Note: the PDK is modified. The flow below ran on IHP SG13G2 with a modified .lib file, in which the cells' delays, pin capacitances and power were randomly rescaled. The results are therefore not those of the original IHP SG13G2. The other PDK files (.lef, .gds, wire RC) are unchanged.

[src/rtl/drive_cmd_sequencer.sv]
`default_nettype none
// ============================================================================
// drive_cmd_sequencer
// Arbitrates manual and auto drive commands, ramping torque one level per step.
// Revision: 1.0
// ============================================================================
module drive_cmd_sequencer #(
  parameter int STEP_CYCLES = 12_500_000,
  parameter int DUR_W       = 8
) (
  input  logic             clk,
  input  logic             reset,
  input  logic             estop,
  input  logic             man_valid,
  input  logic [1:0]       man_direc,
  input  logic [1:0]       man_torque,
  output logic             man_ready,
  input  logic             auto_valid,
  input  logic [1:0]       auto_direc,
  input  logic [1:0]       auto_torque,
  input  logic [DUR_W-1:0] auto_dur,
  output logic             auto_ready,
  output logic             auto_done,
  output logic             auto_abort,
  output logic             enable,
  output logic [1:0]       direc,
  output logic [1:0]       torque,
  output logic             busy
);

  localparam int CNT_W = (STEP_CYCLES > 2) ? $clog2(STEP_CYCLES) : 1;
  localparam logic [CNT_W-1:0] STEP_LAST = CNT_W'(STEP_CYCLES - 1);

  typedef enum logic [1:0] {
    IDLE      = 2'd0,
    RAMP_UP   = 2'd1,
    HOLD      = 2'd2,
    RAMP_DOWN = 2'd3
  } state_t;

  state_t           state, state_n;
  logic [CNT_W-1:0] step_cnt, step_cnt_n;
  logic [DUR_W-1:0] dur_cnt, dur_cnt_n;
  logic [1:0]       tgt_direc, tgt_direc_n;
  logic [1:0]       tgt_torque, tgt_torque_n;
  logic             src_auto, src_auto_n;
  logic             aborted, aborted_n;
  logic             enable_n, done_n, abort_n;
  logic [1:0]       direc_n, torque_n;
  logic             step;
  logic             man_same;

  assign step       = (step_cnt == STEP_LAST);
  assign man_ready  = (state == IDLE) && !estop && !reset;
  assign auto_ready = man_ready && !man_valid;
  assign busy       = (state != IDLE);
  assign man_same   = man_valid && (man_direc == tgt_direc) && (man_torque == tgt_torque);

  always_comb begin
    state_n      = state;
    dur_cnt_n    = dur_cnt;
    tgt_direc_n  = tgt_direc;
    tgt_torque_n = tgt_torque;
    src_auto_n   = src_auto;
    aborted_n    = aborted;
    enable_n     = enable;
    direc_n      = direc;
    torque_n     = torque;
    done_n       = 1'b0;
    abort_n      = 1'b0;
    // Step phase runs freely through all active states; only IDLE clears it.
    if (state == IDLE || step) begin
      step_cnt_n = '0;
    end else begin
      step_cnt_n = step_cnt + CNT_W'(1);
    end

    if (estop) begin
      state_n    = IDLE;
      torque_n   = 2'd0;
      enable_n   = 1'b0;
      step_cnt_n = '0;
    end else begin
      case (state)
        IDLE: begin
          if (man_valid && man_ready) begin
            tgt_direc_n  = man_direc;
            tgt_torque_n = man_torque;
            src_auto_n   = 1'b0;
            aborted_n    = 1'b0;
            direc_n      = man_direc;
            enable_n     = 1'b1;
            state_n      = RAMP_UP;
          end else if (auto_valid && auto_ready) begin
            tgt_direc_n  = auto_direc;
            tgt_torque_n = auto_torque;
            dur_cnt_n    = auto_dur;
            src_auto_n   = 1'b1;
            aborted_n    = 1'b0;
            direc_n      = auto_direc;
            enable_n     = 1'b1;
            state_n      = RAMP_UP;
          end
        end
        RAMP_UP: begin
          if (torque == tgt_torque) begin
            state_n = HOLD;
          end else if (step) begin
            torque_n = torque + 2'd1;
          end
        end
        HOLD: begin
          if (!src_auto) begin
            if (!man_same) begin
              state_n = RAMP_DOWN;
            end
          end else if (man_valid) begin
            state_n   = RAMP_DOWN;
            aborted_n = 1'b1;
          end else if (dur_cnt == '0) begin
            state_n = RAMP_DOWN;
          end else if (step) begin
            dur_cnt_n = dur_cnt - DUR_W'(1);
          end
        end
        RAMP_DOWN: begin
          if (torque == 2'd0) begin
            state_n  = IDLE;
            enable_n = 1'b0;
            done_n   = src_auto && !aborted;
            abort_n  = src_auto && aborted;
          end else if (step) begin
            torque_n = torque - 2'd1;
          end
        end
        default: state_n = IDLE;
      endcase
    end
  end

  always_ff @(posedge clk) begin
    if (reset) begin
      state      <= IDLE;
      step_cnt   <= '0;
      dur_cnt    <= '0;
      tgt_direc  <= 2'd0;
      tgt_torque <= 2'd0;
      src_auto   <= 1'b0;
      aborted    <= 1'b0;
      enable     <= 1'b0;
      direc      <= 2'd0;
      torque     <= 2'd0;
      auto_done  <= 1'b0;
      auto_abort <= 1'b0;
    end else begin
      state      <= state_n;
      step_cnt   <= step_cnt_n;
      dur_cnt    <= dur_cnt_n;
      tgt_direc  <= tgt_direc_n;
      tgt_torque <= tgt_torque_n;
      src_auto   <= src_auto_n;
      aborted    <= aborted_n;
      enable     <= enable_n;
      direc      <= direc_n;
      torque     <= torque_n;
      auto_done  <= done_n;
      auto_abort <= abort_n;
    end
  end

endmodule
`default_nettype wire

[config.mk]
export PLATFORM = ihp-sg13g2
export DESIGN_NAME = drive_cmd_sequencer
export DESIGN_NICKNAME = d
export VERILOG_FILES = /design/src/rtl/drive_cmd_sequencer.sv
export SDC_FILE = /design/constraint.sdc
export NUM_CORES = 1
export LEC_CHECK = 0
export BUFFER_PORTS_ARGS = -buffer_cell sg13g2_buf_2
export CAP_MARGIN = 30
export CORE_AREA = 24 24 126 129
export CTS_CLUSTER_SIZE = 4
export DETAILED_ROUTE_END_ITERATION = 7
export DIE_AREA = 0 0 150 153
export GPL_TIMING_DRIVEN = 0
export LIB_FILES = /design/modified/sg13g2_stdcell_typ_1p20V_25C.lib
export PLACE_DENSITY_LB_ADDON = 0.1
export SYNTH_ARGS = -nofsm -noshare
export SYNTH_HDL_FRONTEND = slang
export SYNTH_SLANG_ARGS = --single-unit
[constraint.sdc]
create_clock -name clk -period 3.6 [get_ports clk]
set_clock_uncertainty 0.2 [all_clocks]
set_input_delay 0.36 -clock clk [delete_from_list [all_inputs] [get_ports clk]]
set_output_delay 0.36 -clock clk [all_outputs]
set_load 0.02 [all_outputs]
[ihp-sg13g2_excerpts/config.mk]
# From ihp-sg13g2/config.mk (excerpt)
# The design's config.mk overrides what is set with ?=.
export DONT_USE_CELLS += \
sg13g2_lgcp_1 \
sg13g2_sighold \
sg13g2_slgcp_1 \
sg13g2_dfrbp_2
export IO_PLACER_V ?= Metal2
export IO_PLACER_H ?= Metal3
export MIN_ROUTING_LAYER    ?= Metal2
export MAX_ROUTING_LAYER    ?= Metal5
[ihp-sg13g2_excerpts/tech.lef]
# From ihp-sg13g2/lef/sg13g2_tech.lef (excerpt)
LAYER Metal2
  TYPE ROUTING ;
  DIRECTION VERTICAL ;
  PITCH 0.48 ;
  WIDTH 0.20 ;
END Metal2
LAYER Metal3
  TYPE ROUTING ;
  DIRECTION HORIZONTAL ;
  PITCH 0.42 ;
  WIDTH 0.20 ;
END Metal3
LAYER Metal4
  TYPE ROUTING ;
  DIRECTION VERTICAL ;
  PITCH 0.48 ;
  WIDTH 0.20 ;
END Metal4
LAYER Metal5
  TYPE ROUTING ;
  DIRECTION HORIZONTAL ;
  PITCH 0.42 ;
  WIDTH 0.20 ;
END Metal5
# From ihp-sg13g2/lef/sg13g2_stdcell.lef (excerpt)
SITE CoreSite
  CLASS CORE ;
  SIZE 0.48 BY 3.78 ;
END CoreSite
[ihp-sg13g2_excerpts/setRC.tcl]
# From ihp-sg13g2/setRC.tcl (excerpt)
# kohm/um and pF/um, for estimates until the routed wires are extracted.
set_layer_rc -layer Metal2 -resistance 2.53519E-03 -capacitance 1.69121E-04
set_layer_rc -layer Metal3 -resistance 1.54329E-03 -capacitance 1.82832E-04
set_layer_rc -layer Metal4 -resistance 6.31424E-04 -capacitance 1.66454E-04
set_layer_rc -layer Metal5 -resistance 6.84051E-04 -capacitance 8.57431E-05
set_wire_rc -signal -resistance 2.07259E-03 -capacitance 1.73072E-04
set_wire_rc -clock -resistance 2.48603E-03 -capacitance 1.44812E-04
[ihp-sg13g2_excerpts/modified/cells.lib]
/* Modified .lib (not the original IHP SG13G2 values) */
/* Excerpt of the modified library that the flow read. It holds, for a selection of cell families,
   the type with the most instances after synthesis (run 1). It also covers part of the worst setup
   path after layout (run 1). Delay tables are given for some arcs of that path, cut to the rows and
   columns near its slews and loads. Where several tables fit an arc's edges, the slowest sets its
   delay; tables that set no delay on this path are left out. The other tables are samples, cut to
   their first index points. Other cells, attributes and tables are omitted. */
/* /design/modified/sg13g2_stdcell_typ_1p20V_25C.lib (modified) */
library (sg13g2_stdcell_typ_1p20V_25C) {
  delay_model : table_lookup;
  capacitive_load_unit (1,pf);
  leakage_power_unit : "1pW";
  time_unit : "1ns";
  voltage_unit : "1V";
  nom_voltage : 1.2;
  power_lut_template (POWER_7x7ds1) {
    variable_1 : input_transition_time;
    variable_2 : total_output_net_capacitance;
  }
  lu_table_template (TIMING_DELAY_7x7ds1) {
    variable_1 : input_net_transition;
    variable_2 : total_output_net_capacitance;
  }
  power_lut_template (passive_POWER_7x1ds1) {
    variable_1 : input_transition_time;
  }
  cell (sg13g2_a21oi_1) {
    area : 9.072;
    cell_leakage_power : 133.938;
    pin (Y) {
      direction : "output";
      function : "!((A1*A2)+B1)";
      max_capacitance : 0.3;
    }
    pin (A1) {
      direction : "input";
      capacitance : 0.00346601;
    }
    pin (A2) {
      direction : "input";
      capacitance : 0.00350691;
    }
    pin (B1) {
      direction : "input";
      capacitance : 0.00331003;
    }
  }
  cell (sg13g2_a221oi_1) {
    area : 14.5152;
    pin (Y) {
      direction : "output";
      function : "!((A1*A2)+(B1*B2)+C1)";
      max_capacitance : 0.3;
      timing () {
        related_pin : "A1";
        timing_sense : negative_unate;
        timing_type : combinational;
        when : "(A2 * B1 * !B2 * !C1)";
        cell_rise (TIMING_DELAY_7x7ds1) {
          index_1 ("0.0186, 0.0966");
          index_2 ("0.001, 0.0234");
          values ( \
            "0.153778, 0.442584", \
            "0.194597, 0.486432" \
          );
        }
      }
      timing () {
        related_pin : "B2";
        timing_sense : negative_unate;
        timing_type : combinational;
        when : "(A1 * !A2 * B1 * !C1)";
        cell_rise (TIMING_DELAY_7x7ds1) {
          index_1 ("0.0186, 0.0966");
          index_2 ("0.001, 0.0234, 0.039");
          values ( \
            "0.154564, 0.441936, 0.63958", \
            "0.196224, 0.48613, 0.684253" \
          );
        }
      }
    }
    pin (A1) {
      direction : "input";
      capacitance : 0.00341153;
    }
    pin (A2) {
      direction : "input";
      capacitance : 0.00345284;
    }
    pin (B1) {
      direction : "input";
      capacitance : 0.00336321;
    }
    pin (B2) {
      direction : "input";
      capacitance : 0.00347368;
    }
    pin (C1) {
      direction : "input";
      capacitance : 0.00328429;
    }
  }
  cell (sg13g2_and2_1) {
    area : 9.072;
    cell_leakage_power : 152.747;
    pin (X) {
      direction : "output";
      function : "(A*B)";
      max_capacitance : 0.3;
      timing () {
        related_pin : "A";
        timing_sense : positive_unate;
        timing_type : combinational;
        cell_rise (TIMING_DELAY_7x7ds1) {
          index_1 ("0.0186, 0.0966, 0.174");
          index_2 ("0.001, 0.0234, 0.039");
          values ( \
            "0.0623196, 0.126977, 0.168058", \
            "0.092578, 0.15815, 0.19916", \
            "0.112434, 0.178783, 0.220005" \
          );
        }
      }
    }
    pin (A) {
      direction : "input";
      capacitance : 0.00325448;
    }
    pin (B) {
      direction : "input";
      capacitance : 0.00324623;
    }
  }
  cell (sg13g2_buf_1) {
    area : 7.2576;
    cell_leakage_power : 200.777;
    pin (X) {
      direction : "output";
      function : "A";
      max_capacitance : 0.3;
      timing () {
        related_pin : "A";
        timing_sense : positive_unate;
        timing_type : combinational;
        cell_fall (TIMING_DELAY_7x7ds1) {
          index_1 ("0.0186, 0.0966");
          index_2 ("0.0234, 0.039");
          values ( \
            "0.175862, 0.232722", \
            "0.231682, 0.288649" \
          );
        }
      }
    }
    pin (A) {
      direction : "input";
      capacitance : 0.00301031;
    }
  }
  cell (sg13g2_dfrbpq_1) {
    area : 48.9888;
    cell_leakage_power : 1026.14;
    pin (Q) {
      direction : "output";
      function : "IQ";
      max_capacitance : 0.3;
      timing () {
        related_pin : "CLK";
        timing_sense : non_unate;
        timing_type : rising_edge;
        cell_fall (TIMING_DELAY_7x7ds1) {
          index_1 ("0.0186, 0.0966");
          index_2 ("0.001, 0.0234");
          values ( \
            "0.217542, 0.294856", \
            "0.270571, 0.348063" \
          );
        }
      }
    }
    pin (CLK) {
      direction : "input";
      capacitance : 0.00299125;
      internal_power () {
        rise_power (passive_POWER_7x1ds1) {
          index_1 ("0.0186, 0.0966, 0.174");
          values ( \
            "0.0156865, 0.0151379, 0.0151754" \
          );
        }
      }
    }
    pin (D) {
      direction : "input";
      capacitance : 0.00153319;
    }
    pin (RESET_B) {
      direction : "input";
      capacitance : 0.00549359;
    }
    ff (IQ,IQN) {
      clear : "RESET_B'";
      clocked_on : "CLK";
      next_state : "D";
    }
  }
  cell (sg13g2_inv_1) {
    area : 5.4432;
    cell_leakage_power : 110.256;
    pin (Y) {
      direction : "output";
      function : "!(A)";
      max_capacitance : 0.3;
      timing () {
        related_pin : "A";
        timing_sense : negative_unate;
        timing_type : combinational;
        cell_rise (TIMING_DELAY_7x7ds1) {
          index_1 ("0.0186, 0.0966, 0.174");
          index_2 ("0.001, 0.0234, 0.039");
          values ( \
            "0.0187139, 0.0772562, 0.116605", \
            "0.0362484, 0.115915, 0.156831", \
            "0.045008, 0.146537, 0.192226" \
          );
        }
      }
    }
    pin (A) {
      direction : "input";
      capacitance : 0.00324022;
    }
  }
  cell (sg13g2_mux2_1) {
    area : 18.144;
    cell_leakage_power : 246.339;
    pin (X) {
      direction : "output";
      function : "(!S*A0)+(S*A1)";
      max_capacitance : 0.3;
      timing () {
        related_pin : "A0";
        timing_sense : positive_unate;
        timing_type : combinational;
        cell_rise (TIMING_DELAY_7x7ds1) {
          index_1 ("0.0186, 0.0966, 0.174");
          index_2 ("0.001, 0.0234");
          values ( \
            "0.0902045, 0.170837", \
            "0.130753, 0.211765", \
            "0.158346, 0.240378" \
          );
        }
      }
    }
    pin (A0) {
      direction : "input";
      capacitance : 0.00258591;
    }
    pin (A1) {
      direction : "input";
      capacitance : 0.00268269;
    }
    pin (S) {
      direction : "input";
      capacitance : 0.00469679;
    }
  }
  cell (sg13g2_nand2_1) {
    area : 7.2576;
    cell_leakage_power : 179.553;
    pin (Y) {
      direction : "output";
      function : "!(A*B)";
      max_capacitance : 0.3;
    }
    pin (A) {
      direction : "input";
      capacitance : 0.00331882;
    }
    pin (B) {
      direction : "input";
      capacitance : 0.00342484;
    }
  }
  cell (sg13g2_nand2_2) {
    area : 10.8864;
    pin (Y) {
      direction : "output";
      function : "!(A*B)";
      max_capacitance : 0.6;
      timing () {
        related_pin : "B";
        timing_sense : negative_unate;
        timing_type : combinational;
        cell_fall (TIMING_DELAY_7x7ds1) {
          index_1 ("0.3294, 0.6408, 1.263");
          index_2 ("0.001, 0.0468");
          values ( \
            "0.0813171, 0.235756", \
            "0.101509, 0.311066", \
            "0.131349, 0.422959" \
          );
        }
      }
    }
    pin (A) {
      direction : "input";
      capacitance : 0.00643036;
    }
    pin (B) {
      direction : "input";
      capacitance : 0.0065701;
    }
  }
  cell (sg13g2_nor2_1) {
    area : 7.2576;
    cell_leakage_power : 129.361;
    pin (Y) {
      direction : "output";
      function : "!(A+B)";
      max_capacitance : 0.3;
      internal_power () {
        related_pin : "B";
        rise_power (POWER_7x7ds1) {
          index_1 ("0.0186, 0.0966, 0.174");
          index_2 ("0.001, 0.0234, 0.039");
          values ( \
            "0.00309172, 0.00367, 0.00367347", \
            "0.00297626, 0.00331942, 0.00336858", \
            "0.00318954, 0.0032888, 0.00331515" \
          );
        }
      }
    }
    pin (A) {
      direction : "input";
      capacitance : 0.00346638;
    }
    pin (B) {
      direction : "input";
      capacitance : 0.00332773;
    }
  }
  cell (sg13g2_nor4_2) {
    area : 21.7728;
    pin (Y) {
      direction : "output";
      function : "!(A+B+C+D)";
      max_capacitance : 0.6;
      timing () {
        related_pin : "A";
        timing_sense : negative_unate;
        timing_type : combinational;
        cell_rise (TIMING_DELAY_7x7ds1) {
          index_1 ("0.174, 0.3294");
          index_2 ("0.001, 0.0468, 0.078");
          values ( \
            "0.141049, 0.397122, 0.567554", \
            "0.161862, 0.428696, 0.599685" \
          );
        }
      }
    }
    pin (A) {
      direction : "input";
      capacitance : 0.00656512;
    }
    pin (B) {
      direction : "input";
      capacitance : 0.00651756;
    }
    pin (C) {
      direction : "input";
      capacitance : 0.00646615;
    }
    pin (D) {
      direction : "input";
      capacitance : 0.00630873;
    }
  }
  cell (sg13g2_o21ai_1) {
    area : 9.072;
    cell_leakage_power : 155.767;
    pin (Y) {
      direction : "output";
      function : "!((A1+A2)*B1)";
      max_capacitance : 0.3;
      timing () {
        related_pin : "A1";
        timing_sense : negative_unate;
        timing_type : combinational;
        cell_rise (TIMING_DELAY_7x7ds1) {
          index_1 ("0.0186, 0.0966, 0.174");
          index_2 ("0.001, 0.0234");
          values ( \
            "0.10962, 0.366748", \
            "0.156371, 0.419892", \
            "0.18677, 0.465375" \
          );
        }
      }
    }
    pin (A1) {
      direction : "input";
      capacitance : 0.00330412;
    }
    pin (A2) {
      direction : "input";
      capacitance : 0.00327379;
    }
    pin (B1) {
      direction : "input";
      capacitance : 0.00314544;
    }
  }
  cell (sg13g2_or2_1) {
    area : 9.072;
    cell_leakage_power : 256.216;
    pin (X) {
      direction : "output";
      function : "(A+B)";
      max_capacitance : 0.3;
      timing () {
        related_pin : "A";
        timing_sense : positive_unate;
        timing_type : combinational;
        cell_rise (TIMING_DELAY_7x7ds1) {
          index_1 ("0.0186, 0.0966");
          index_2 ("0.001, 0.0234, 0.039");
          values ( \
            "0.0789134, 0.171277, 0.232084", \
            "0.130943, 0.224039, 0.28492" \
          );
        }
      }
    }
    pin (A) {
      direction : "input";
      capacitance : 0.00232062;
    }
    pin (B) {
      direction : "input";
      capacitance : 0.00215929;
    }
  }
  cell (sg13g2_tiehi) {
    area : 7.2576;
    cell_leakage_power : 67.3567;
    pin (L_HI) {
      direction : "output";
      function : "1";
    }
  }
  cell (sg13g2_xor2_1) {
    area : 14.5152;
    cell_leakage_power : 190.362;
    pin (X) {
      direction : "output";
      function : "(A^B)";
      max_capacitance : 0.3;
      timing () {
        related_pin : "A";
        timing_sense : non_unate;
        timing_type : combinational;
        cell_rise (TIMING_DELAY_7x7ds1) {
          index_1 ("0.0186, 0.0966, 0.174");
          index_2 ("0.001, 0.0234");
          values ( \
            "0.0863275, 0.28028", \
            "0.128389, 0.328937", \
            "0.15413, 0.369896" \
          );
        }
      }
      internal_power () {
        related_pin : "B";
        rise_power (POWER_7x7ds1) {
          index_1 ("0.0186, 0.0966, 0.174");
          index_2 ("0.001, 0.0234, 0.039");
          values ( \
            "0.00964801, 0.00907952, 0.00878562", \
            "0.00870185, 0.00862647, 0.00843658", \
            "0.00849052, 0.00851928, 0.00837992" \
          );
        }
      }
    }
    pin (A) {
      direction : "input";
      capacitance : 0.00781357;
    }
    pin (B) {
      direction : "input";
      capacitance : 0.00698443;
    }
  }
}
The following results are with the modified .lib, not the original.
== After elaboration in Yosys (flattened, before gate mapping) ==
Cells that the tools add are included.

* Bits of input ports: 21
* Logic and storage cells: 107
* Bits in registers: 45
* Output and inout bits: 10

* Bitwise gates (word level): 3
* $add $sub $neg: 4
* Mux-type cells: 35
* Equality and inequality tests: 23
* Reduce and logical (&&, ||, !) cells: 31

{| class="wikitable"
|+ Operators by type and width
! kind !! count
|-
| 2-to-1 mux 8 bit || 6
|-
| 2-to-1 mux 2 bit || 16
|-
| adder 24 x 1 -> 24 bit, second input constant || 1
|-
| == test 24 bit, second input constant || 1
|-
| inequality test 2 bit, second input constant || 12
|-
| case mux 8 bit (2 select lines) || 1
|-
| AND reduction 5 bit || 3
|-
| nonzero test 2 bit || 5
|-
| logical AND 1 bit || 9
|-
| zero test 8 bit || 1
|-
| 2-to-1 mux 1 bit || 8
|-
| case mux 2 bit (4 select lines) || 1
|-
| AND reduction 8 bit || 1
|-
| subtractor 8 x 1 -> 8 bit, second input constant || 1
|-
| == test 2 bit || 3
|-
| AND reduction 3 bit || 2
|-
| == test 2 bit, second input constant || 2
|-
| zero test 1 bit || 4
|-
| zero test 2 bit || 2
|-
| inequality test 4 bit, second input constant || 1
|-
| case mux 1 bit (2 select lines) || 2
|-
| case mux 2 bit (2 select lines) || 1
|-
| OR reduction 4 bit || 1
|-
| inequality test 3 x 1 -> 1 bit, second input constant || 1
|-
| 9 further kinds || 11
|}

== Longest topological paths before layout ==
Gate-level depths: netlist (run 1).

* Depth after elaboration: 8
* Depth in mapped cells: 7
* Depth with buffers taken out: 6

== Worst setup path before layout (run 1) ==
No wires, ideal clock.

* Path kind: reg2reg
* Start: register state[1]
* End: register dur_cnt[0]
* Clock period less this slack: 2,186 ps
* Data arrival time: 1,771 ps
* Library setup time: 214 ps
* Data required time: 3,186 ps
* Setup slack: 1,414 ps
* Cell stages (with the launch flop): 8
* Path buffers: 1
* Path through: dfrbpq_1 buf_8 nor4_2 nand2_2 a221oi_1 nand2_2 a21o_1 a221oi_1

* Longest elaborated chain between the ends: 7
* Elaborated cells on any way between the ends: 16
* Those cells by class: eq/ne (7); mux (1); reduce/logical (8)

{| class="wikitable"
|+ Ends and longest elaborated chain
! item !! RTL line !! source
|-
| start: declaration || 41 || <nowiki>state_t state, state_n;</nowiki>
|-
| start signal: assignment || 156 || <nowiki>state <= state_n;</nowiki>
|-
| zero test 2 bit (*) || 54 || <nowiki>assign man_ready = (state == IDLE) && !estop && !reset;</nowiki>
|-
| logical AND 1 bit (*) (2 in series) || 54 ||
|-
| net man_ready || 17 || <nowiki>output logic man_ready,</nowiki>
|-
| logical AND 1 bit || 55 || <nowiki>assign auto_ready = man_ready && !man_valid;</nowiki>
|-
| logical AND 1 bit || 94 || <nowiki>end else if (auto_valid && auto_ready) begin</nowiki>
|-
| inequality test 2 x 1 -> 1 bit (no line) || n/a ||
|-
| AND reduction 8 bit (no line) (*) || n/a ||
|-
| end signal: assignment || 158 || <nowiki>dur_cnt <= dur_cnt_n;</nowiki>
|-
| end: declaration || 43 || <nowiki>logic [DUR_W-1:0] dur_cnt, dur_cnt_n;</nowiki>
|}

The timed path passes the listed nets; every way through them passes the cells marked *.
A chain may end at the register's enable or synchronous reset.

== Final worst setup path (run 1) ==
* Start: register state[1]
* End: register dur_cnt[0]

* Longest elaborated chain between the ends: 7
* Elaborated cells on any way between the ends: 16
* Those cells by class: eq/ne (7); mux (1); reduce/logical (8)

{| class="wikitable"
|+ Ends and longest elaborated chain
! item !! RTL line
|-
| zero test 2 bit || 54, 84
|-
| logical AND 1 bit (2 in series) || 54
|-
| logical AND 1 bit || 55
|-
| logical AND 1 bit || 94
|-
| inequality test 2 x 1 -> 1 bit (no line) || n/a
|-
| AND reduction 8 bit (no line) || n/a
|}

Several ways; a longest one is shown, not always the timed one.

== Cells and area after synthesis (run 1), for the excerpt's cell types ==
{| class="wikitable"
|+ Cells by type
! cell type !! count !! total area (um^2)
|-
| nor2_1 || 46 || 333.8
|-
| dfrbpq_1 || 45 || 2,204.5
|-
| nand2_1 || 23 || 166.9
|-
| xor2_1 || 22 || 319.3
|-
| o21ai_1 || 19 || 172.4
|-
| a21oi_1 || 10 || 90.7
|-
| and2_1 || 10 || 90.7
|-
| inv_1 || 8 || 43.5
|-
| or2_1 || 7 || 63.5
|-
| mux2_1 || 6 || 108.9
|-
| buf_1 || 5 || 36.3
|-
| a221oi_1 || 3 || 43.5
|-
| nor4_2 || 2 || 43.5
|-
| nand2_2 || 2 || 21.8
|-
| tiehi || 1 || 7.3
|-
| other types (16) || 68 || 769.2
|-
| total || 277 || 4,516.0
|}

== Worst setup path after layout (run 1), arc by arc ==
Extracted parasitics: loads include the wires, and delays are computed at the effective capacitance, not at the whole load.

* Path kind: reg2reg
* Clock arrival at the launching flip-flop: 0.4260 ns

{| class="wikitable"
|+ Arc by arc
! cell type !! pins !! edge in and out !! input wire delay (ns) !! input transition (ns) !! fanout !! output load (pF) !! arc delay (ns)
|-
| dfrbpq_1 || CLK to Q || rise to fall || 0.0000 || 0.0817 || 1 || 0.0120 || 0.2986
|-
| buf_8 || A to X || fall to fall || 0.0001 || 0.0639 || 3 || 0.0162 || 0.1467
|-
| buf_1 || A to X || fall to fall || 0.0001 || 0.0376 || 8 || 0.0367 || 0.2377
|-
| nor4_2 || A to Y || fall to rise || 0.0000 || 0.1936 || 8 || 0.0442 || 0.3859
|-
| nand2_2 || A to Y || rise to fall || 0.0004 || 0.3840 || 2 || 0.0094 || 0.1083
|-
| a221oi_1 || B2 to Y || fall to rise || 0.0001 || 0.0836 || 3 || 0.0164 || 0.3888
|-
| nand2_2 || B to Y || rise to fall || 0.0001 || 0.3918 || 2 || 0.0094 || 0.1156
|-
| buf_1 || A to X || fall to fall || 0.0001 || 0.0750 || 8 || 0.0384 || 0.2703
|-
| a21o_1 || A2 to X || fall to fall || 0.0004 || 0.2020 || 1 || 0.0051 || 0.2472
|-
| a221oi_1 || A1 to Y || fall to rise || 0.0000 || 0.0508 || 1 || 0.0042 || 0.2128
|}

* Data arrival time: 2.8394 ns
* Data required time: 3.6087 ns
* Setup slack: 0.7693 ns

The following results are with the modified .lib, not the original.
==> flow_metrics.env, run 1 <==
export IMPL_yosysSeqAreaShare_pct=48.8
export IMPL_finalHoldViolCount=0
export IMPL_path_max_fanout=8
export IMPL_whs_ns=0.0431
export IMPL_path_cells="buf_8 -> buf_1 -> nor4_2 -> nand2_2 -> a221oi_1 -> nand2_2 -> buf_1 -> a21o_1 -> a221oi_1"
export IMPL_clockRootBuffer="buf_4"
export IMPL_insertion_delay_ns=0.43
export IMPL_antenna_found_initial=0
export IMPL_grt_ovfl_total=0
export IMPL_ios=31
export IMPL_avgSynthCellArea_um2=16.3
export IMPL_grt_start_max_net_pins=9
export IMPL_min_delay_path_class="input port to flip-flop"
export IMPL_cp_arrival_ns=2.84
export IMPL_slew_violations=0
export IMPL_postCtsSetupRepairBufs=0
export IMPL_grt_pass1_vias=2046
export IMPL_avgRoutedWirePerCell_um=20.7
export IMPL_htree_levels=3
export IMPL_clkSinkCount=45
export IMPL_final_antenna_net_count=0
export IMPL_start_util_pct=43.5
export IMPL_required_ns=3.61
export IMPL_synthToLayoutAreaGrowth_pct=17.6
export IMPL_grt_setup_unrepaired="no"
export IMPL_ys_warn_count=1
export IMPL_hpwl_um=6060
export IMPL_fin_crit_sh_pct=78.6
export IMPL_p_leak_nw=421
export IMPL_tritoncts="done"
export IMPL_core_area_um2=10400
export IMPL_ys_types=31
export IMPL_slowest_stage="nor4_2"
export IMPL_worstSetupEndpointType="flip-flop"
export IMPL_initialDrtViolationCount=103
export IMPL_cap_viol_max_count=0
export IMPL_post_route_drc_count=0
export IMPL_outcome="completed"
export IMPL_cts_path_max_buffers=2
export IMPL_synth_seq_cells=45
export IMPL_cp_top_family="compound AO/OA/AOI/OAI gates"
export IMPL_syn_instance_count=277
export IMPL_tns_ns=0
export IMPL_gp_congestion=0.460
export IMPL_fillers=621
export IMPL_slew_limit_headroom_pct=80.9
export IMPL_grt_usage_pct=4.73
export IMPL_placed_area_um2=5170
export IMPL_slowest_delay_ns=0.39
export IMPL_critical_path_class="flip-flop to flip-flop"
export IMPL_drive_gt1_share_pct=12.4
export IMPL_place_ws_ns=0.828
export IMPL_fp_dieW_um=150
export IMPL_die_y_um=153
export IMPL_clkTransAtPathRegs_ns=0.08
export IMPL_fmax_mhz=353
export IMPL_port_buffers=30
export IMPL_crit_buf_inv=3
export IMPL_grt_pass1_wl_um=12200
export IMPL_dieArea_um2=23000
export IMPL_cts_resized=0
export IMPL_num_tap_cells=0
export IMPL_synth_area_um2=4520
export IMPL_cts_made_buffers=9
export IMPL_num_vias=2035
export IMPL_post_route_min_period_ns=2.83
export IMPL_antennaDiodeCount=0
export IMPL_drtPass1Iterations=4
export IMPL_core_rowCount=27
export IMPL_worstMarginPinSlew_ns=0.479
export IMPL_setup_viol=0
export IMPL_ir_drop_mv=1.68
export IMPL_powerDensity_nw_per_um2=241
export IMPL_final_nets=391
export IMPL_final_setup_worst_slack_ns=0.769
export IMPL_routed_via_density=5.49
export IMPL_hold_buffers=0
export IMPL_drt_total_wl_um=7700
export IMPL_fin_area_um2=5310
export IMPL_p_total_mw=1.28
export IMPL_drv_fanout=0
export IMPL_cp_start_kind="flip-flop"
[routing by layer]
metal	GRT usage (%)	vias to the layer above	part of all wire (%)	wire length (µm)
Metal5	0	-	0	0
Metal4	0	0	2.5	189
Metal3	6.80	30	40	3090
Metal2	12.7	879	57	4420
Metal1	-	1126	-	-
[cells by family after synthesis]
family / count (synthesis) / share of synthesized area [%]
and+or+nand+nor: 142 / 28.0
DFF: 45 / 48.8
AOI/OAI and AO/OA: 37 / 8.11
xor gates and xnor gates: 31 / 9.96
buffers and inverters: 15 / 2.49
muxes: 6 / 2.41
other: 1 / 0.161
[registers in the layout (all words and copies together), names as in the netlist]
signal / flops
state: 2
src_auto: 1
tgt_torque: 2
enable: 1
dur_cnt: 8
aborted: 1
torque: 2
auto_done: 1
auto_abort: 1
tgt_direc: 2
step_cnt: 24
[where the power goes]
group          internal (mW)  switching, mW
logic                 0.0293         0.0335
registers              0.959        0.00444
clock network          0.132          0.121
[layout make-up]
class	instances	area [µm²]	area share, %
clock inverter	3	16.3	0.307
inverter	8	43.5	0.820
tie	45	327	6.15
buffer	7	68.9	1.30
timing repair buffer	38	330	6.22
sequential	45	2200	41.5
clock buffer	9	131	2.46
multi-input combinational	216	2190	41.3
[metrics by stage]
step	instances	utilization, %
final	371	51.2
after global routing	371	51.2
after CTS	371	51.2
after detailed placement	359	49.7
after global placement	351	49.2
after floorplan	321	-
[cells in the mapped netlist (all sizes together)]
cell     n  area (µm²)
a21o     3        38.1
a21oi   10        90.7
a221oi   3        43.5
a22oi    2        21.7
and2    10        90.7
and4     3        43.5
buf      7        68.9
dfrbpq  45        2200
inv      8        43.5
mux2     6         109
nand2   25         189
nand2b   5        45.4
nand3   12         109
nand3b   2        25.4
nand4   10         109
nor2    46         334
nor2b    2        18.1
nor3    11         107
nor4     5        76.2
o21ai   19         172
or2      7        63.5
or3      1        12.7
or4      3        43.5
tiehi    1        7.26
xnor2    9         131
xor2    22         319
[path summary, 6_finish.rpt]
path	slack (ns)	startpoint	to	cells after the start
setup / recovery	0.77	state[1]	dur_cnt[0]	9
hold / removal	0.04	auto_valid	src_auto	3
setup reg to reg	0.77	state[1]	dur_cnt[0]	9
hold reg to reg	0.19	aborted	auto_done	1
[worst reg2reg max path: stages, from the launching register on]
cell and delay (ns):
dfrbpq_1 0.30, buf_8 0.15, buf_1 0.24, nor4_2 0.39, nand2_2 0.11, a221oi_1 0.39
nand2_2 0.12, buf_1 0.27, a21o_1 0.25, a221oi_1 0.21
[layout by cell type (no fill, tap or decap)]
cell / count
nor2b_1: 2
or3_1: 1
xnor2_1: 9
and4_1: 3
nand3b_1: 2
nand2b_1: 5
buf_2: 31
a221oi_1: 3
nand3_1: 12
nor3_1: 10
buf_4: 9
nor3_2: 1
and2_1: 10
a21o_1: 3
mux2_1: 6
nor2_1: 46
dfrbpq_1: 45
a21oi_1: 10
inv_1: 11
buf_8: 1
nor4_1: 3
xor2_1: 22
or4_1: 3
nand2_1: 23
o21ai_1: 19
buf_1: 13
nand2_2: 2
or2_1: 7
nand4_1: 10
a22oi_1: 2
nor4_2: 2
tiehi: 45
Note: power is estimated with default switching activity, not from simulation.
==> run 2, diff against run 1 <==
Clock period 3.6 ns to 2.28 ns, I/O delays scaled along.
The following results are with the modified .lib, not the original.
==> run 2 against run 1 <==
  * Hold slack worse by 0.0048 ns
  * Core utilization up 4.2 points
  * Sequential share of layout area shrank 3.0 points
  * Critical path type is now input port to flip-flop
  * Largest cell class unchanged
  * Largest power group unchanged
==> flow_metrics.env, run 2 (synthesis results as in run 1) <==
export IMPL_outcome="completed"
export IMPL_post_route_util_pct=55.4
export IMPL_die_y_um=153
export IMPL_place_ws_ns=-0.492
export IMPL_largest_reg_flops=24
export IMPL_final_nets=415
export IMPL_drt_total_wl_um=8140
export IMPL_reg2reg_depth=8
export IMPL_ios=31
export IMPL_final_setup_worst_slack_ns=0.00349
export IMPL_wl_metal4_um=246
export IMPL_gp_congestion=0.460
export IMPL_grt_start_max_net_pins=9
export IMPL_grt_usage_pct=5.03
export IMPL_whs_ns=0.0383
export IMPL_reg2reg_to="dur_cnt[0]"
export IMPL_drv_fanout=0
export IMPL_worstSetupEndpointType="flip-flop"
export IMPL_cts_path_max_buffers=2
export IMPL_drive_gt1_share_pct=14.7
export IMPL_routed_via_density=5.44
export IMPL_slew_limit_headroom_pct=87.6
export IMPL_hpwl_um=6060
export IMPL_antennaDiodeCount=0
export IMPL_fmax_mhz=439
export IMPL_grt_ovfl_total=0
export IMPL_largest_register="step_cnt"
export IMPL_cap_viol_max_count=0
export IMPL_setup_viol=0
export IMPL_placed_area_um2=5170
export IMPL_cts_made_buffers=9
export IMPL_min_delay_path_class="input port to flip-flop"
export IMPL_fillers=588
export IMPL_num_tap_cells=0
export IMPL_avgRoutedWirePerCell_um=20.6
export IMPL_worstMarginPinSlew_ns=0.312
export IMPL_r2r_start="state[0]"
export IMPL_synthToLayoutAreaGrowth_pct=27.4
export IMPL_slew_violations=0
export IMPL_final_common_cell="nor2_1"
export IMPL_ir_drop_mv=2.34
export IMPL_fin_area_um2=5750
export IMPL_clkSinkCount=45
export IMPL_grt_setup_unrepaired="yes"
export IMPL_cp_startpoint="reset"
export IMPL_clockRootBuffer="buf_4"
export IMPL_critical_path_class="input port to flip-flop"
export IMPL_p_leak_nw=408
export IMPL_fp_dieW_um=150
export IMPL_grt_pass1_wl_um=13000
export IMPL_finalHoldViolCount=0
export IMPL_port_buffers=30
export IMPL_worstSetupEndpoint="dur_cnt[0]"
export IMPL_core_area_um2=10400
export IMPL_wl_metal3_um=3240
export IMPL_reg2reg_slack_ns=0.04
export IMPL_start_util_pct=43.5
export IMPL_clkTransAtPathRegs_ns=0.08
export IMPL_required_ns=2.29
export IMPL_powerDensity_nw_per_um2=357
export IMPL_htree_levels=3
export IMPL_fin_crit_sh_pct=99.8
export IMPL_antenna_found_initial=0
export IMPL_top_regs="step_cnt: 24 flops, dur_cnt: 8 flops"
export IMPL_num_vias=2149
export IMPL_cp_start_kind="input port"
export IMPL_core_rowCount=27
export IMPL_dieArea_um2=23000
export IMPL_metal2_length_um=4660
export IMPL_drtPass1Iterations=4
export IMPL_grt_pass1_vias=2152
export IMPL_insertion_delay_ns=0.43
export IMPL_tritoncts="done"
export IMPL_final_cell_mix="nor2_1, tiehi, dfrbpq_1, buf_2, nand2_1"
export IMPL_post_route_min_period_ns=2.28
export IMPL_path_max_fanout=8
export IMPL_final_antenna_net_count=0
export IMPL_post_route_drc_count=0
export IMPL_cp_arrival_ns=2.28
export IMPL_routed_top_layer="Metal4"
export IMPL_initialDrtViolationCount=110
-- run 2: cell count changes in the layout (fill, tap and decap cells not counted), sizes merged --
cell | before | now
buf | 54 | 59
dlygate4sd3 | 0 | 19
-- run 2: worst min-delay path by stage --
stage | start | endpoint | slack [ns] | cells after the start
global route | auto_dur[5] | dur_cnt[5] | 0.03 | 4
CTS | auto_dur[1] | dur_cnt[1] | 0.02 | 5
finish | auto_dur[1] | dur_cnt[1] | 0.04 | 5
detailed placement | aborted | auto_done | 0.16 | 1
global placement | aborted | auto_done | 0.17 | 1
floorplan | reset | dur_cnt[1] | 0.11 | 1
-- run 2: through the flow --
step | instances | setup TNS [ns] | power (mW)
after detailed placement | 359 | -3.21 | 1.66
after floorplan | 321 | 0 | 1.62
after CTS | 393 | 0 | 2.07
after global routing | 395 | -0.0979 | 2.11
final | 395 | 0 | 2.05
after global placement | 351 | -0.0478 | 1.65
-- run 2: report_power, final --
group | switching (mW) | internal [mW]
clock network | 0.193 | 0.208
registers | 0.00733 | 1.51
logic | 0.0563 | 0.0737
-- run 2: cell type report --
type                    count  area [µm²]  area share [%]
flip-flops and latches     45        2210            38.5
repair buffers             63         769            13.4
multi-input cells         216        2200            38.3
inverters                   8        43.5           0.757
tie cells                  45         327            5.68
clock inverters             3        16.3           0.284
clock buffers               9         131            2.27
plain buffers               6        49.0           0.852
-- run 2: worst max-delay path, cell delays in order --
cell	delay (ns)
dlygate4sd3_1	0.59
buf_2	0.20
nor4_2	0.17
nand2_2	0.07
a221oi_1	0.30
nand2_2	0.12
buf_8	0.18
a21o_1	0.17
a221oi_1	0.24
-- run 2: metal layers --
layer   vias up  global-route usage [%]
Metal4        0                       0
Metal1     1176                       -
Metal2      934                    13.6
Metal3       39                    7.14
Metal5        -                       0
-- run 2: what timing repair did --
action | CTS | global route
gates resized for setup | 10 | 11
endpoints found under the setup margin | 24 | 26
hold endpoints to repair | 15 | 0
pin swaps | 2 | 7
hold buffers | 19 | 0
setup buffers | 3 | 3
==> run 3, diff against run 2 <==
Settings changed: CORE_AREA 24 24 126 129 to 18 18 120 123, CTS_BUF_LIST set to sg13g2_buf_8, DIE_AREA 0 0 150 153 to 0 0 138 141.
The following results are with the modified .lib, not the original.
==> run 3 against run 2 <==
  * Fmax up 0.89%
  * Via count is 1.0% lower
  * Hold slack worse by 0.017 ns
  * Worst setup slack better by 0.020 ns
  * Non-clock buffer count is 9 lower
  * Sequential power hardly changed
  * Clock power is 57% higher
  * Register-to-register slack got worse by 0.02 ns
  * Core utilization is 1.5 points lower
  * Final cell count down 2.3%
  * Wire length shrank 5.1%
  * Flip-flop and latch count unchanged
  * Critical path type is now flip-flop to flip-flop
  * Largest cell class unchanged
==> flow_metrics.env, run 3 (synthesis results as in run 1) <==
export IMPL_fillers=591
export IMPL_cts_path_max_buffers=2
export IMPL_cap_viol_max_count=0
export IMPL_post_route_util_pct=53.9
export IMPL_largest_register="step_cnt"
export IMPL_ios=31
export IMPL_post_route_drc_count=0
export IMPL_gp_congestion=0.466
export IMPL_grt_start_max_net_pins=9
export IMPL_hold_path_end="src_auto"
export IMPL_htree_levels=3
export IMPL_cp_start_kind="flip-flop"
export IMPL_clkSinkCount=45
export IMPL_worstHoldStart="auto_valid"
export IMPL_antenna_found_initial=0
export IMPL_grt_pass1_wl_um=12100
export IMPL_drtPass1Iterations=4
export IMPL_synthToLayoutAreaGrowth_pct=23.9
export IMPL_critical_path_class="flip-flop to flip-flop"
export IMPL_insertion_delay_ns=0.33
export IMPL_hpwl_um=5880
export IMPL_core_area_um2=10400
export IMPL_outcome="completed"
export IMPL_finalHoldViolCount=0
export IMPL_reg2reg_depth=8
export IMPL_core_rowCount=27
export IMPL_final_antenna_net_count=0
export IMPL_fmax_mhz=443
export IMPL_grt_ovfl_total=0
export IMPL_powerDensity_nw_per_um2=406
export IMPL_grt_setup_unrepaired="yes"
export IMPL_drive_gt1_share_pct=14.8
export IMPL_ir_drop_mv=4.94
export IMPL_worstMarginPinSlew_ns=0.335
export IMPL_start_util_pct=43.5
export IMPL_routed_via_density=5.51
export IMPL_avgRoutedWirePerCell_um=20.0
export IMPL_r2r_start="state[0]"
export IMPL_clkTransAtPathRegs_ns=0.05
export IMPL_reg2reg_to="dur_cnt[0]"
export IMPL_place_ws_ns=-0.509
export IMPL_final_setup_worst_slack_ns=0.0235
export IMPL_cts_made_buffers=9
export IMPL_wl_metal3_um=3100
export IMPL_clockRootBuffer="buf_8"
export IMPL_fin_crit_sh_pct=99.0
export IMPL_grt_usage_pct=5.49
export IMPL_final_cell_mix="nor2_1, tiehi, dfrbpq_1, buf_2, nand2_1"
export IMPL_drv_fanout=0
export IMPL_whs_path_depth=3
export IMPL_grt_pass1_vias=2066
export IMPL_port_buffers=30
export IMPL_metal2_length_um=4460
export IMPL_worstSetupEndpointType="flip-flop"
export IMPL_post_route_min_period_ns=2.26
export IMPL_wl_metal4_um=151
export IMPL_top_regs="step_cnt: 24 flops, dur_cnt: 8 flops"
export IMPL_num_tap_cells=0
export IMPL_reg2reg_slack_ns=0.02
export IMPL_cp_arrival_ns=2.16
export IMPL_antennaDiodeCount=0
export IMPL_num_vias=2127
export IMPL_required_ns=2.19
export IMPL_fp_dieW_um=138
export IMPL_slew_violations=0
export IMPL_final_nets=406
export IMPL_final_common_cell="nor2_1"
export IMPL_die_y_um=141
export IMPL_largest_reg_flops=24
export IMPL_whs_ns=0.0217
export IMPL_setup_viol=0
export IMPL_min_delay_path_class="input port to flip-flop"
export IMPL_path_max_fanout=8
export IMPL_dieArea_um2=19500
export IMPL_slew_limit_headroom_pct=86.6
export IMPL_p_leak_nw=411
export IMPL_initialDrtViolationCount=104
export IMPL_drt_total_wl_um=7730
export IMPL_tritoncts="done"
run 3: changes by cell type in the layout (fill, tap and decap cells not counted):
cell / previous run / this run
dfrbpq_1: 41 / 42
dfrbpq_2: 4 / 3
dlygate4sd3_1: 19 / 0
buf_4: 11 / 2
buf_8: 2 / 11
buf_1: 12 / 22
run 3: per-stage QoR:
stage | power [mW] | instances | TNS (ns) | instance area (µm²)
2_1_floorplan | 1.62 | 321 | 0 | 4840
3_3_place_gp | 1.65 | 351 | -0.0557 | 5110
3_5_place_dp | 1.65 | 359 | -3.17 | 5170
4_1_cts | 2.28 | 374 | 0 | 5470
5_1_grt | 2.33 | 386 | -0.0921 | 5590
6_report | 2.27 | 386 | 0 | 5590
run 3: where the power goes:
| group | total [mW] | switching (mW) | internal, mW |
|---|---|---|---|
| registers | 1.53 | 0.00740 | 1.53 |
| clock network | 0.628 | 0.218 | 0.410 |
| logic | 0.108 | 0.0548 | 0.0535 |
| total | 2.27 | 0.280 | 1.99 |
run 3: repair_timing:
| item | CTS | global route |
|---|---|---|
| hold buffers | 0 | 0 |
| pin swaps | 3 | 10 |
| endpoints found under the setup margin | 24 | 24 |
| setup buffers | 3 | 13 |
| gates resized for setup | 11 | 9 |
run 3: final cells by class:
type	instances	area, µm²	share of cell area, %
Tie cell	45	327	5.84
Inverter	8	43.5	0.778
Buffer	6	49.0	0.876
Timing Repair Buffer	54	532	9.50
Multi-Input combinational cell	216	2200	39.4
Sequential cell	45	2210	39.5
Clock buffer	9	212	3.80
Clock inverter	3	16.3	0.292
run 3: worst max-delay path by stage:
stage,to,from,slack (ns)
floorplan,dur_cnt[0],state[1],0.09
global placement,dur_cnt[0],reset,-0.03
detailed placement,dur_cnt[0],state[1],-0.51
CTS,step_cnt[21],step_cnt[0],0.007
finish,dur_cnt[0],state[0],0.02
global route,dur_cnt[0],state[0],-0.08
run 3: metal layers:
metal / up-vias / share of wire, % / GRT usage (%)
Metal4: 4 / 2.0 / 0
Metal2: 925 / 58 / 14.8
Metal3: 40 / 40 / 8.11
Metal1: 1158 / - / -
Metal5: - / 0.19 / 0
run 3: worst max-delay path, stage by stage (launching register included):
cell      delay (ns)
dfrbpq_2        0.29
buf_8           0.14
or2_1           0.16
or2_1           0.19
a221oi_1        0.33
nand2_2         0.15
buf_8           0.19
a21o_1          0.17
a221oi_1        0.23
